[src/rtl/mc_ctrl_if.sv]
// Control bundle between the mc_ctrl FSM (master) and the MIPS datapath (slave).
interface mc_ctrl_if #(
    parameter int CNT_W = 32
);
    logic [5:0]       op;
    logic [5:0]       func;
    logic             zero;
    logic             mem_ready;
    logic             ir_write;
    logic             pc_write;
    logic [1:0]       pc_src;
    logic             mem_read;
    logic             mem_write;
    logic             i_or_d;
    logic [1:0]       alu_src_b;
    logic [1:0]       aluop;
    logic             reg_write;
    logic             reg_dst;
    logic             mem_to_reg;
    logic             retire;
    logic [CNT_W-1:0] retire_cnt;
    logic             illegal;
    logic [3:0]       state;

    modport master (
        input  op, func, zero, mem_ready,
        output ir_write, pc_write, pc_src, mem_read, mem_write, i_or_d,
               alu_src_b, aluop, reg_write, reg_dst, mem_to_reg,
               retire, retire_cnt, illegal, state
    );

    modport slave (
        output op, func, zero, mem_ready,
        input  ir_write, pc_write, pc_src, mem_read, mem_write, i_or_d,
               alu_src_b, aluop, reg_write, reg_dst, mem_to_reg,
               retire, retire_cnt, illegal, state
    );
endinterface

[src/rtl/mc_ctrl.sv]
// mc_ctrl: multi-cycle MIPS main controller (fetch/decode/exec/mem/write-back).
// Define MC_MEM_WAIT_EN to make FETCH, MEM_RD and MEM_WR wait on mem_ready.
module mc_ctrl #(
    parameter int CNT_W = 32
) (
    input  logic      clk,
    input  logic      reset_n,
    mc_ctrl_if.master bus
);
    typedef enum logic [3:0] {
        S_FETCH  = 4'd0,
        S_DECODE = 4'd1,
        S_EXEC   = 4'd2,
        S_WB_ALU = 4'd3,
        S_MEM_RD = 4'd4,
        S_WB_MEM = 4'd5,
        S_MEM_WR = 4'd6,
        S_HALT   = 4'd7,
        S_BOOT   = 4'd8
    } state_t;

    localparam logic [5:0] OP_RTYPE = 6'h00, OP_J  = 6'h02, OP_BEQ = 6'h04;
    localparam logic [5:0] OP_ORI   = 6'h0D, OP_LUI = 6'h0F;
    localparam logic [5:0] OP_LW    = 6'h23, OP_SW  = 6'h2B;
    localparam logic [5:0] FN_NOP   = 6'h00, FN_ADDU = 6'h21, FN_SUBU = 6'h23;

    state_t           r_state, w_next;
    logic [CNT_W-1:0] r_cnt;
    logic             w_rdy, w_nop, w_rtype, w_imm, w_legal, w_retire;

`ifdef MC_MEM_WAIT_EN
    assign w_rdy = bus.mem_ready;
`else
    logic w_unused_rdy;
    assign w_unused_rdy = bus.mem_ready;
    assign w_rdy        = 1'b1;
`endif

    assign w_nop   = (bus.op == OP_RTYPE) && (bus.func == FN_NOP);
    assign w_rtype = (bus.op == OP_RTYPE) && (bus.func == FN_ADDU || bus.func == FN_SUBU);
    assign w_imm   = (bus.op == OP_ORI) || (bus.op == OP_LUI);
    assign w_legal = w_rtype || w_imm || bus.op == OP_LW || bus.op == OP_SW ||
                     bus.op == OP_BEQ || bus.op == OP_J;

    always_ff @(posedge clk or negedge reset_n) begin
        if (!reset_n) r_state <= S_BOOT;
        else          r_state <= w_next;
    end

    always_comb begin
        w_next         = r_state;
        w_retire       = 1'b0;
        bus.ir_write   = 1'b0;
        bus.pc_write   = 1'b0;
        bus.pc_src     = 2'b00;
        bus.mem_read   = 1'b0;
        bus.mem_write  = 1'b0;
        bus.i_or_d     = 1'b0;
        bus.alu_src_b  = 2'b00;
        bus.aluop      = 2'b00;
        bus.reg_write  = 1'b0;
        bus.reg_dst    = 1'b0;
        bus.mem_to_reg = 1'b0;
        case (r_state)
            S_BOOT: w_next = S_FETCH;
            S_FETCH: begin
                bus.mem_read = 1'b1;
                if (w_rdy) begin
                    bus.ir_write = 1'b1;
                    bus.pc_write = 1'b1;
                    w_next       = S_DECODE;
                end
            end
            S_DECODE: begin
                if (w_nop) begin
                    w_retire = 1'b1;
                    w_next   = S_FETCH;
                end else if (w_legal) begin
                    w_next = S_EXEC;
                end else begin
                    w_next = S_HALT;
                end
            end
            S_EXEC: begin
                case (bus.op)
                    OP_RTYPE: begin
                        bus.aluop = 2'b10;
                        w_next    = S_WB_ALU;
                    end
                    OP_ORI, OP_LUI: begin
                        bus.alu_src_b = 2'b10;
                        w_next        = S_WB_ALU;
                    end
                    OP_LW: begin
                        bus.alu_src_b = 2'b01;
                        w_next        = S_MEM_RD;
                    end
                    OP_SW: begin
                        bus.alu_src_b = 2'b01;
                        w_next        = S_MEM_WR;
                    end
                    // Branch resolves here; zero is only valid while in EXEC.
                    OP_BEQ: begin
                        bus.pc_write = bus.zero;
                        bus.pc_src   = 2'b01;
                        w_retire     = 1'b1;
                        w_next       = S_FETCH;
                    end
                    OP_J: begin
                        bus.pc_write = 1'b1;
                        bus.pc_src   = 2'b10;
                        w_retire     = 1'b1;
                        w_next       = S_FETCH;
                    end
                    default: w_next = S_HALT;
                endcase
            end
            S_WB_ALU: begin
                bus.reg_write = 1'b1;
                bus.reg_dst   = (bus.op == OP_RTYPE);
                w_retire      = 1'b1;
                w_next        = S_FETCH;
            end
            S_MEM_RD: begin
                bus.mem_read = 1'b1;
                bus.i_or_d   = 1'b1;
                if (w_rdy) w_next = S_WB_MEM;
            end
            S_WB_MEM: begin
                bus.reg_write  = 1'b1;
                bus.mem_to_reg = 1'b1;
                w_retire       = 1'b1;
                w_next         = S_FETCH;
            end
            S_MEM_WR: begin
                bus.mem_write = 1'b1;
                bus.i_or_d    = 1'b1;
                if (w_rdy) begin
                    w_retire = 1'b1;
                    w_next   = S_FETCH;
                end
            end
            S_HALT:  w_next = S_HALT;
            default: w_next = S_BOOT;
        endcase
    end

    always_ff @(posedge clk or negedge reset_n) begin
        if (!reset_n)      r_cnt <= '0;
        else if (w_retire) r_cnt <= r_cnt + 1'b1;
    end

    assign bus.retire     = w_retire;
    assign bus.retire_cnt = r_cnt;
    assign bus.illegal    = (r_state == S_HALT);
    assign bus.state      = r_state;
endmodule
[src/flat_wrapper.sv]
// flat-port wrapper written by rule: the top's interface ports become plain ports
module mc_ctrl_flat 
#(
    parameter int CNT_W = 32
)
  (clk, reset_n, bus_op, bus_func, bus_zero, bus_mem_ready, bus_ir_write, bus_pc_write, bus_pc_src, bus_mem_read, bus_mem_write, bus_i_or_d, bus_alu_src_b, bus_aluop, bus_reg_write, bus_reg_dst, bus_mem_to_reg, bus_retire, bus_retire_cnt, bus_illegal, bus_state);
  mc_ctrl_if #(.CNT_W(CNT_W)) bus_i ();
  input  logic clk;
  input  logic reset_n;
  input wire logic [$bits(bus_i.op)-1:0] bus_op;
  input wire logic [$bits(bus_i.func)-1:0] bus_func;
  input wire logic [$bits(bus_i.zero)-1:0] bus_zero;
  input wire logic [$bits(bus_i.mem_ready)-1:0] bus_mem_ready;
  output wire logic [$bits(bus_i.ir_write)-1:0] bus_ir_write;
  output wire logic [$bits(bus_i.pc_write)-1:0] bus_pc_write;
  output wire logic [$bits(bus_i.pc_src)-1:0] bus_pc_src;
  output wire logic [$bits(bus_i.mem_read)-1:0] bus_mem_read;
  output wire logic [$bits(bus_i.mem_write)-1:0] bus_mem_write;
  output wire logic [$bits(bus_i.i_or_d)-1:0] bus_i_or_d;
  output wire logic [$bits(bus_i.alu_src_b)-1:0] bus_alu_src_b;
  output wire logic [$bits(bus_i.aluop)-1:0] bus_aluop;
  output wire logic [$bits(bus_i.reg_write)-1:0] bus_reg_write;
  output wire logic [$bits(bus_i.reg_dst)-1:0] bus_reg_dst;
  output wire logic [$bits(bus_i.mem_to_reg)-1:0] bus_mem_to_reg;
  output wire logic [$bits(bus_i.retire)-1:0] bus_retire;
  output wire logic [$bits(bus_i.retire_cnt)-1:0] bus_retire_cnt;
  output wire logic [$bits(bus_i.illegal)-1:0] bus_illegal;
  output wire logic [$bits(bus_i.state)-1:0] bus_state;
  assign bus_i.op = bus_op;
  assign bus_i.func = bus_func;
  assign bus_i.zero = bus_zero;
  assign bus_i.mem_ready = bus_mem_ready;
  assign bus_ir_write = bus_i.ir_write;
  assign bus_pc_write = bus_i.pc_write;
  assign bus_pc_src = bus_i.pc_src;
  assign bus_mem_read = bus_i.mem_read;
  assign bus_mem_write = bus_i.mem_write;
  assign bus_i_or_d = bus_i.i_or_d;
  assign bus_alu_src_b = bus_i.alu_src_b;
  assign bus_aluop = bus_i.aluop;
  assign bus_reg_write = bus_i.reg_write;
  assign bus_reg_dst = bus_i.reg_dst;
  assign bus_mem_to_reg = bus_i.mem_to_reg;
  assign bus_retire = bus_i.retire;
  assign bus_retire_cnt = bus_i.retire_cnt;
  assign bus_illegal = bus_i.illegal;
  assign bus_state = bus_i.state;
  mc_ctrl #(.CNT_W(CNT_W)) u_core (.clk(clk), .reset_n(reset_n), .bus(bus_i));
endmodule
[config.mk]
export PLATFORM = ihp-sg13g2
export DESIGN_NAME = mc_ctrl_flat
export DESIGN_NICKNAME = d
export VERILOG_FILES = /design/src/rtl/mc_ctrl_if.sv /design/src/rtl/mc_ctrl.sv /design/src/flat_wrapper.sv
export SDC_FILE = /design/constraint.sdc
export NUM_CORES = 1
export LEC_CHECK = 0
export ABC_CLOCK_PERIOD_IN_PS = 1350
export BUFFER_PORTS_ARGS = -buffer_cell sg13g2_buf_2
export CORE_ASPECT_RATIO = 0.9
export CORE_MARGIN = 25
export CORE_UTILIZATION = 47
export CTS_CLUSTER_DIAMETER = 50
export DETAILED_ROUTE_END_ITERATION = 10
export HOLD_SLACK_MARGIN = 0.12
export PLACE_DENSITY = 0.78
export SLEW_MARGIN = 0
export SYNTH_ARGS = -nofsm -noshare
export SYNTH_HDL_FRONTEND = slang
export SYNTH_SLANG_ARGS = --single-unit
export TNS_END_PERCENT = 5
[constraint.sdc]
create_clock -name clk -period 1.35 [get_ports clk]
set_clock_uncertainty 0.1 [all_clocks]
set_input_delay 0.0675 -clock clk [delete_from_list [all_inputs] [get_ports clk]]
set_output_delay 0.0675 -clock clk [all_outputs]
set_load 0.01 [all_outputs]
==> results.py, run 1 <==
metrics = {
    "synthesis": {
        "synth_top_flop_cell": "dfrbpq_1",
        "synth_comb_area_leader": "simple AND/OR/NAND/NOR gates",
        "seq_area_frac_synth_pct": 49.3,
        "ys_ff_latch": 36,
        "syn_avg_cell_area_um2": 17.5,
        "synth_compound_area_share_pct": 3.45,
        "syn-num-nets": 221,
        "muxShareOfSynthArea_pct": 0,
        "synth-simple-area-share_pct": 28.6,
        "yosys-top-cells-area": "dfrbpq_1 (49%), xnor2_1 (13%), nand4_1 (6.1%)",
        "synth_xor_area_share_pct": 13.4,
        "synthCells": 205,
        "syn_area_um2": 3580,
        "synth_cell_types": 28,
        "synthDominantCellAreaShare_pct": 49.3,
        "yosys_warnings": 1,
        "yosysTopAreaCell": "dfrbpq_1",
    },
    "placement": {
        "portBuffers": 65,
        "dp_hpwl_um": 6520,
        "dpl_worst_slack_ps": -174,
        "gp_congestion": 0.518,
    },
    "final_layout": {
        "multi_input_area_um2": 1670,
        "finish.utilization_pct": 65.1,
        "area.growth.synth_to_final_pct": 31.8,
        "seqCellArea_um2": 1770,
        "nets": 345,
        "drive_above_1_share_pct": 29.9,
        "diodes": 0,
        "num-fill-cells": 370,
    },
    "global_routing": {
        "groute.usage.overall_pct": 5.94,
        "grt_pass1_wl_um": 12400,
        "grt_pass1_vias": 1914,
        "grt-ovfl-total": 0,
        "antenna_found_initial": 0,
        "grt_max_degree": 9,
    },
    "floorplan": {
        "die-area_um2": 18900,
        "io_pins": 68,
        "initial_core_util_pct": 49.4,
        "taps": 0,
        "core_um2": 7240,
        "die_x_um": 142,
        "row_count": 21,
        "dieHeight_um": 133,
    },
    "clocking": {
        "cts-buffers-inserted": 9,
        "root_buffer": "buf_4",
        "clkSinkCount": 36,
        "tritoncts": "done",
        "clock_latency_ps": 220,
        "cts_max_path_buffers": 2,
        "htree_levels": 3,
        "clkTransAtPathRegs_ps": 40,
    },
    "timing": {
        "min_period_ps": 1330,
        "report.final.slew_viol_count": 0,
        "finalWorstSetupSlack_ps": 24.8,
        "setup-violations-final": 0,
        "rsz0062_at_grt": "true",
        "slew_headroom_pct": 91.3,
        "finalCritPeriodShare_pct": 98.2,
        "worst_pin_slew_ps": 219,
        "hold_viol": 0,
        "drv_fanout": 0,
        "max_freq_mhz": 755,
    },
    "critical_path": {
        "r2r_start": "u_core.bus.retire_cnt[6]",
        "crit_path_end": "u_core.bus.retire_cnt[27]",
        "reg2reg_to": "u_core.bus.retire_cnt[27]",
        "cp.required_ps": 1360,
        "crit_start": "u_core.bus.retire_cnt[6]",
        "worstSetupPathType": "register to register",
        "rr_worst_depth": 7,
        "critPathMaxFanout": 8,
        "startpoint_type": "register",
        "worstSetupEndpointType": "register",
        "r2r_slack_ps": 20,
        "cp.arrival_ps": 1330,
    },
    "pwr": {
        "ir_drop_v": 0.00662,
        "power_density_nw_per_um2": 678,
        "leakage_nw": 187,
    },
    "detailed_routing": {
        "drt_iter0_markers": 133,
        "drc_errors": 0,
        "routed-wl-metal3_um": 3290,
        "wire_per_inst_um": 23.9,
        "wl_metal4_um": 146,
        "vias": 1834,
        "drt_wl_total_um": 7920,
        "ant_nets": 0,
        "wirelength_metal2_um": 4480,
        "drtPass1Iterations": 4,
        "routed_via_density": 5.54,
    },
    "min_path": {
        "min-delay-start": "bus_func[5]",
        "hold_class": "input pin to register",
    },
    "outcome": {
        "status": "complete, no violations",
    },
    "flow_run": {
        "cap_viol_max_count": 0,
    },
}
state kept, by name, summed over array words and instances (netlist names):
| name | flops |
|---|---|
| u_core.bus.retire_cnt | 32 |
| u_core.bus.state | 4 |
power breakdown:
group	total [mW]	switching [mW]	internal (mW)
logic	0.998	0.571	0.427
clock network	0.494	0.241	0.253
registers	1.70	0.0778	1.63
total	3.20	0.891	2.31
worst min path at each step:
stage	slack, ps	end	cells after the start
2_1_floorplan	60	u_core.bus.retire_cnt[0]	0
3_3_place_gp	180	u_core.bus.retire_cnt[31]	1
3_5_place_dp	180	u_core.bus.retire_cnt[26]	1
4_1_cts	140	u_core.bus.state[2]	5
5_1_grt	160	u_core.bus.state[2]	5
6_report	150	u_core.bus.state[2]	5
worst max-delay path: stages (launching register included):
cell and delay [ps]:
dfrbpq_2 200, and4_1 170, nand4_1 170, nor3_2 110, buf_2 120, buf_8 80
nand4_1 140, xnor2_1 120
synthesized netlist by cell type (2+ instances only):
library cell  instances
or2_1                 3
nand2_1               9
xor2_1                2
nor2_1               13
a221oi_1              2
nor3_1               10
nand4_1              20
nor4_1                2
xnor2_1              31
inv_1                 7
nand2b_1              3
and2_1               10
nand3_1              18
buf_1                 6
buf_4                 2
a21oi_1               5
buf_8                 3
nor2b_1               2
o21ai_1               4
dfrbpq_1             36
and3_1                6
and4_1                5
final cells by class:
| cell class | instances | area share [%] |
|---|---|---|
| multi-input combinational | 150 | 35.4 |
| clock inverter | 4 | 0.462 |
| inverter | 7 | 0.808 |
| clock buffer | 9 | 2.77 |
| tie | 1 | 0.154 |
| timing repair buffer | 124 | 22.9 |
| sequential | 36 | 37.6 |
repair_timing:
action	4_1_cts	5_1_grt
endpoints found under the setup margin	11	30
resized for setup	6	9
pin swaps	1	9
setup buffers	2	2
cloned	0	0
hold endpoints to repair	8	0
hold buffers	3	0
cells in the final DEF (no fill, tap or decap), types with 3 or more instances in the layout:
cell type / n
a21oi_1: 5
and2_1: 10
and3_1: 6
and4_1: 5
buf_1: 46
buf_2: 74
buf_4: 9
dfrbpq_1: 31
dfrbpq_2: 5
dlygate4sd3_1: 3
inv_1: 11
nand2_1: 8
nand3_1: 18
nand4_1: 20
nor2_1: 10
nor2_2: 3
nor3_1: 9
o21ai_1: 4
or2_1: 3
xnor2_1: 31
cell families after synthesis:
group	after synthesis
and+or+nand+nor	105
xor gates and xnor gates	33
other	1
buffers and inverters	18
AOI/OAI and AO/OA	12
DFF	36
metrics by stage:
| step | hold slack [ps] | setup TNS [ps] | cells | area [um2] | power [mW] |
|---|---|---|---|---|---|
| global route | 155 | -537 | 331 | 4720 | 3.39 |
| detailed placement | 184 | -3390 | 311 | 4430 | 2.70 |
| global placement | 177 | -978 | 311 | 4430 | 2.67 |
| CTS | 143 | 0 | 329 | 4670 | 3.21 |
| finish | 152 | 0 | 331 | 4720 | 3.20 |
| floorplan | 64.5 | 0 | 205 | 3580 | 2.37 |
routing by layer:
layer   GRT usage [%]  share of wire, %
Metal5              0                 0
Metal4              0               1.8
Metal3           8.97                42
Metal2           15.5                57
Note: power is estimated with default switching activity, not from simulation.
==> run 2: changes to the inputs <==
--- a/config.mk
+++ b/config.mk
@@ -7,7 +7,7 @@
 export LEC_CHECK = 0
 export ABC_CLOCK_PERIOD_IN_PS = 1350
 export BUFFER_PORTS_ARGS = -buffer_cell sg13g2_buf_2
-export CORE_ASPECT_RATIO = 0.9
+export CORE_ASPECT_RATIO = 0.6
 export CORE_MARGIN = 25
 export CORE_UTILIZATION = 47
 export CTS_CLUSTER_DIAMETER = 50
==> results.py, run 2 (synthesis gave the netlist of run 1 again) <==
metrics = {
    "outcome": {
        "status": "complete, no violations",
    },
    "critical_path": {
        "cp.required_ps": 1360,
        "startpoint_type": "register",
        "cp_common_cell": "nand4_1",
        "critPathMaxFanout": 5,
        "worstSetupPathType": "register to register",
        "worstSetupEndpointType": "register",
        "crit_path_max_incr_delay_ps": 190,
        "crit_chain": "and4_1 > nand4_1 > nor3_1 > buf_2 > buf_8 > nand4_1 > xnor2_1",
        "critPathTopFamily": "simple AND/OR/NAND/NOR gates",
        "slowest_stage": "dfrbpq_2",
        "critPathBufInv": 2,
        "cp.arrival_ps": 1360,
    },
    "floorplan": {
        "initial_core_util_pct": 49.8,
        "die-area_um2": 19100,
        "core_um2": 7190,
        "dieHeight_um": 118,
        "die_x_um": 163,
        "row_count": 17,
        "io_pins": 68,
        "taps": 0,
    },
    "detailed_routing": {
        "vias": 1881,
        "wire_per_inst_um": 25.4,
        "drtPass1Iterations": 4,
        "drt_iter0_markers": 73,
        "routed_via_density": 5.60,
        "drt_wl_total_um": 8520,
        "drc_errors": 0,
        "ant_nets": 0,
    },
    "timing": {
        "finalCritPeriodShare_pct": 100,
        "hold_viol": 0,
        "whs_ps": 150,
        "drv_fanout": 0,
        "min_period_ps": 1350,
        "setup-violations-final": 0,
        "worst_pin_slew_ps": 254,
        "report.final.slew_viol_count": 0,
        "max_freq_mhz": 741,
        "slew_headroom_pct": 89.9,
        "rsz0062_at_grt": "true",
    },
    "clocking": {
        "clkSinkCount": 36,
        "cts_max_path_buffers": 2,
        "htree_levels": 3,
        "clock_latency_ps": 230,
        "cts-buffers-inserted": 9,
        "root_buffer": "buf_4",
        "clkTransAtPathRegs_ps": 40,
        "tritoncts": "done",
    },
    "global_routing": {
        "grt_pass1_wl_um": 13200,
        "grt_max_degree": 9,
        "grt_pass1_vias": 1981,
        "groute.usage.overall_pct": 6.21,
        "grt-ovfl-total": 0,
        "antenna_found_initial": 0,
    },
    "final_layout": {
        "final_common_cell": "buf_2",
        "nets": 350,
        "stdcell_count": 336,
        "area.growth.synth_to_final_pct": 34.0,
        "largest_reg_flops": 32,
        "drive_above_1_share_pct": 28.6,
        "final_cell_area_um2": 4790,
        "layout_common_cells": "buf_2 (69), buf_1 (51), xnor2_1 (31), dfrbpq_1 (31), nand4_1 (20)",
        "num-fill-cells": 343,
        "diodes": 0,
        "finish.utilization_pct": 66.7,
    },
    "placement": {
        "dp_cells": 315,
        "portBuffers": 65,
        "dp_hpwl_um": 6880,
        "gp_congestion": 0.499,
        "placed_area_um2": 4510,
    },
    "min_path": {
        "hold_class": "input pin to register",
    },
    "pwr": {
        "leakage_nw": 183,
        "ir_drop_v": 0.00706,
        "power_density_nw_per_um2": 698,
    },
    "flow_run": {
        "cap_viol_max_count": 0,
    },
}
[run 2: changes by cell type in the layout (fill, tap and decap cells not counted)]
cell	change
buf_8	+4
nand2b_2	-1
nor3_2	-1
nor2b_2	-1
nor2_2	-1
nor3_1	+1
nor2_1	+1
buf_4	+2
nand2b_1	+1
buf_1	+5
nor2b_1	+1
dlygate4sd3_1	-1
buf_2	-5
[run 2: area by class of cell]
| class | count | area, um2 | share of cell area (%) |
|---|---|---|---|
| Sequential cell | 36 | 1770 | 37.0 |
| Multi-Input combinational cell | 150 | 1650 | 34.4 |
| Timing Repair Buffer | 129 | 1180 | 24.5 |
| Clock buffer | 9 | 131 | 2.73 |
| Inverter | 7 | 38.1 | 0.795 |
| Clock inverter | 4 | 21.8 | 0.454 |
| Tie cell | 1 | 7.26 | 0.151 |
[run 2: what timing repair did]
| action | in CTS | in global routing |
|---|---|---|
| setup buffers | 5 | 1 |
| endpoints found under the hold margin | 3 | 0 |
| resized for setup | 4 | 8 |
| endpoints found under the setup margin | 5 | 21 |
| hold buffers | 2 | 0 |
| pin swaps | 6 | 12 |
[run 2: metal layers]
layer	vias up	wire length, um	GRT usage (%)	share of wire [%]
Metal1	1009	-	-	-
Metal2	843	4620	15.0	54
Metal3	29	3780	10.3	44
Metal4	0	112	0	1.3
Metal5	-	0	0	0
[run 2: report_power, final]
group | internal, mW | total, mW | switching [mW]
clock network | 0.253 | 0.496 | 0.243
logic | 0.523 | 1.15 | 0.625
registers | 1.63 | 1.70 | 0.0770
[run 2: final timing paths]
kind | from | end | slack (ps) | cells after the start
worst max-delay path | u_core.bus.retire_cnt[7] | u_core.bus.retire_cnt[30] | 0.1 | 7
worst min-delay path | bus_op[4] | u_core.bus.state[0] | 150 | 5
worst max register to register | u_core.bus.retire_cnt[7] | u_core.bus.retire_cnt[30] | 0.1 | 7
worst min register to register | u_core.bus.retire_cnt[31] | u_core.bus.retire_cnt[31] | 180 | 1
max in group asynchronous | reset_n | u_core.bus.retire_cnt[24] | 510 | 3
min in group asynchronous | reset_n | u_core.bus.retire_cnt[22] | 350 | 2
[run 2: worst register-to-register path: cells and delay by family (launching register included)]
kind,cells,stage delay [ps]
buf+inv,2,230
xor+xnor,1,120
simple gates,4,590
flops,1,190
[run 2: stage by stage]
step	total power [mW]	setup TNS, ps	worst slack, ps
finish	3.35	0	0.107
global route	3.53	-486	-72.6
CTS	3.33	-6.78	-6.78
detailed placement	2.81	-855	-80.2
global placement	2.78	-675	-53.2
floorplan	2.37	0	12.7
==> run 3: changes to the inputs <==
--- a/config.mk
+++ b/config.mk
@@ -13,7 +13,8 @@
 export CTS_CLUSTER_DIAMETER = 50
 export DETAILED_ROUTE_END_ITERATION = 10
 export HOLD_SLACK_MARGIN = 0.12
-export PLACE_DENSITY = 0.78
+export PLACE_DENSITY = 0.77
+export REMOVE_ABC_BUFFERS = 1
 export SLEW_MARGIN = 0
 export SYNTH_ARGS = -nofsm -noshare
 export SYNTH_HDL_FRONTEND = slang
==> results.py, run 3 (synthesis gave the netlist of run 1 again) <==
metrics = {
    "final_layout": {
        "layout_common_cells": "buf_2 (74), buf_1 (43), dfrbpq_1 (34), xnor2_1 (31), nand4_1 (20)",
        "seqCellArea_um2": 1770,
        "diodes": 0,
        "drive_above_1_share_pct": 29.5,
        "nets": 343,
        "final_common_cell": "buf_2",
        "multi_input_area_um2": 1660,
        "num-fill-cells": 354,
        "largest_reg_flops": 32,
        "area.growth.synth_to_final_pct": 31.3,
        "finish.utilization_pct": 65.4,
    },
    "floorplan": {
        "dieHeight_um": 118,
        "die_x_um": 163,
        "initial_core_util_pct": 49.8,
        "die-area_um2": 19100,
        "taps": 0,
        "row_count": 17,
        "core_um2": 7190,
        "io_pins": 68,
    },
    "pwr": {
        "switchingPower_mw": 0.942,
        "power_frac_clock_pct": 15.2,
        "power_frac_comb_pct": 33.4,
        "ir_drop_v": 0.00601,
        "leakage_nw": 187,
        "p_seq_share_pct": 51.4,
        "power_density_nw_per_um2": 698,
        "intPower_mw": 2.34,
        "netSwitchingFraction_pct": 28.7,
    },
    "clocking": {
        "root_buffer": "buf_4",
        "clkSinkCount": 36,
        "tritoncts": "done",
        "cts_max_path_buffers": 2,
        "cts-buffers-inserted": 9,
        "clock_latency_ps": 230,
        "htree_levels": 3,
        "clkTransAtPathRegs_ps": 40,
    },
    "critical_path": {
        "worstSetupPathType": "register to register",
        "cp.required_ps": 1360,
        "startpoint_type": "register",
        "critPathMaxFanout": 8,
        "worstSetupEndpointType": "register",
        "cp.arrival_ps": 1320,
        "r2r_slack_ps": 40,
    },
    "detailed_routing": {
        "drc_errors": 0,
        "ant_nets": 0,
        "wl_metal4_um": 93,
        "wire_per_inst_um": 25.1,
        "drt_iter0_markers": 63,
        "routed_via_density": 5.57,
        "vias": 1832,
        "routed-wl-metal3_um": 3600,
        "drtPass1Iterations": 4,
        "wirelength_metal2_um": 4560,
        "drt_wl_total_um": 8250,
    },
    "timing": {
        "whs_ps": 139,
        "finalCritPeriodShare_pct": 97.0,
        "setup-violations-final": 0,
        "report.final.slew_viol_count": 0,
        "hold_viol": 0,
        "fin_setup_tns_ps": 0,
        "slew_headroom_pct": 90.6,
        "rsz0062_at_grt": "true",
        "min_period_ps": 1310,
        "drv_fanout": 0,
        "worst_pin_slew_ps": 235,
        "max_freq_mhz": 764,
    },
    "min_path": {
        "hold_class": "input pin to register",
    },
    "global_routing": {
        "grt_pass1_vias": 1931,
        "grt_pass1_wl_um": 12600,
        "antenna_found_initial": 0,
        "grt-ovfl-total": 0,
        "grt_max_degree": 9,
        "groute.usage.overall_pct": 5.85,
    },
    "placement": {
        "portBuffers": 65,
        "gp_congestion": 0.497,
        "dp_hpwl_um": 6680,
    },
    "flow_run": {
        "cap_viol_max_count": 0,
    },
    "outcome": {
        "status": "complete, no violations",
    },
}
-- run 3: final cells by class --
| type | count | share of cell area (%) |
|---|---|---|
| Sequential cell | 36 | 37.6 |
| Multi-Input combinational cell | 150 | 35.4 |
| Timing Repair Buffer | 122 | 22.8 |
| Clock buffer | 9 | 2.78 |
| Inverter | 7 | 0.811 |
| Clock inverter | 4 | 0.463 |
| Tie cell | 1 | 0.154 |
-- run 3: stage by stage --
step           total power [mW]  setup WS, ps  cell area (um2)  instances
5_1_grt                    3.47         -90.5             4700        329
4_1_cts                    3.27          2.44             4640        329
3_5_place_dp               2.75          -114             4440        313
3_3_place_gp               2.71         -50.8             4440        313
2_1_floorplan              2.18          -862             3430        194
6_report                   3.28          40.7             4700        329
-- run 3: worst paths after layout --
| path | from | to | cells past startpoint |
|---|---|---|---|
| min | bus_op[4] | u_core.bus.state[2] | 5 |
| min in group asynchronous | reset_n | u_core.bus.retire_cnt[27] | 2 |
| min reg2reg | u_core.bus.retire_cnt[31] | u_core.bus.retire_cnt[31] | 1 |
| max | u_core.bus.retire_cnt[11] | u_core.bus.retire_cnt[24] | 6 |
| max in group asynchronous | reset_n | u_core.bus.retire_cnt[22] | 3 |
| max reg2reg | u_core.bus.retire_cnt[11] | u_core.bus.retire_cnt[24] | 6 |
-- run 3: power by group through the flow --
stage          combinational, mW  clock, mW  sequential (mW)
2_1_floorplan              0.402          0             1.77
3_3_place_gp                1.01          0             1.69
3_5_place_dp                1.06          0             1.69
4_1_cts                     1.07      0.509             1.68
5_1_grt                     1.21      0.559             1.70
6_report                    1.10      0.499             1.68
-- run 3: what timing repair did --
item                                    4_1_cts  5_1_grt
hold buffers                                  2        0
endpoints found under the hold margin         2        0
gates resized for setup                       3       13
setup buffers                                 1        0
endpoints found under the setup margin        5       23
pin swaps                                     0        4
-- run 3: routing by layer --
layer	up-vias	share of wire, %	global-route usage, %
Metal5	-	0	0
Metal1	989	-	-
Metal4	0	1.1	0
Metal2	830	55	14.4
Metal3	13	44	9.51
-- run 3: worst max-delay path: stages (launching register included) --
cell and delay [ps]:
dfrbpq_1 190, and4_1 160, nand4_1 190, nor3_2 170
buf_8 130, nand4_1 130, xnor2_1 120
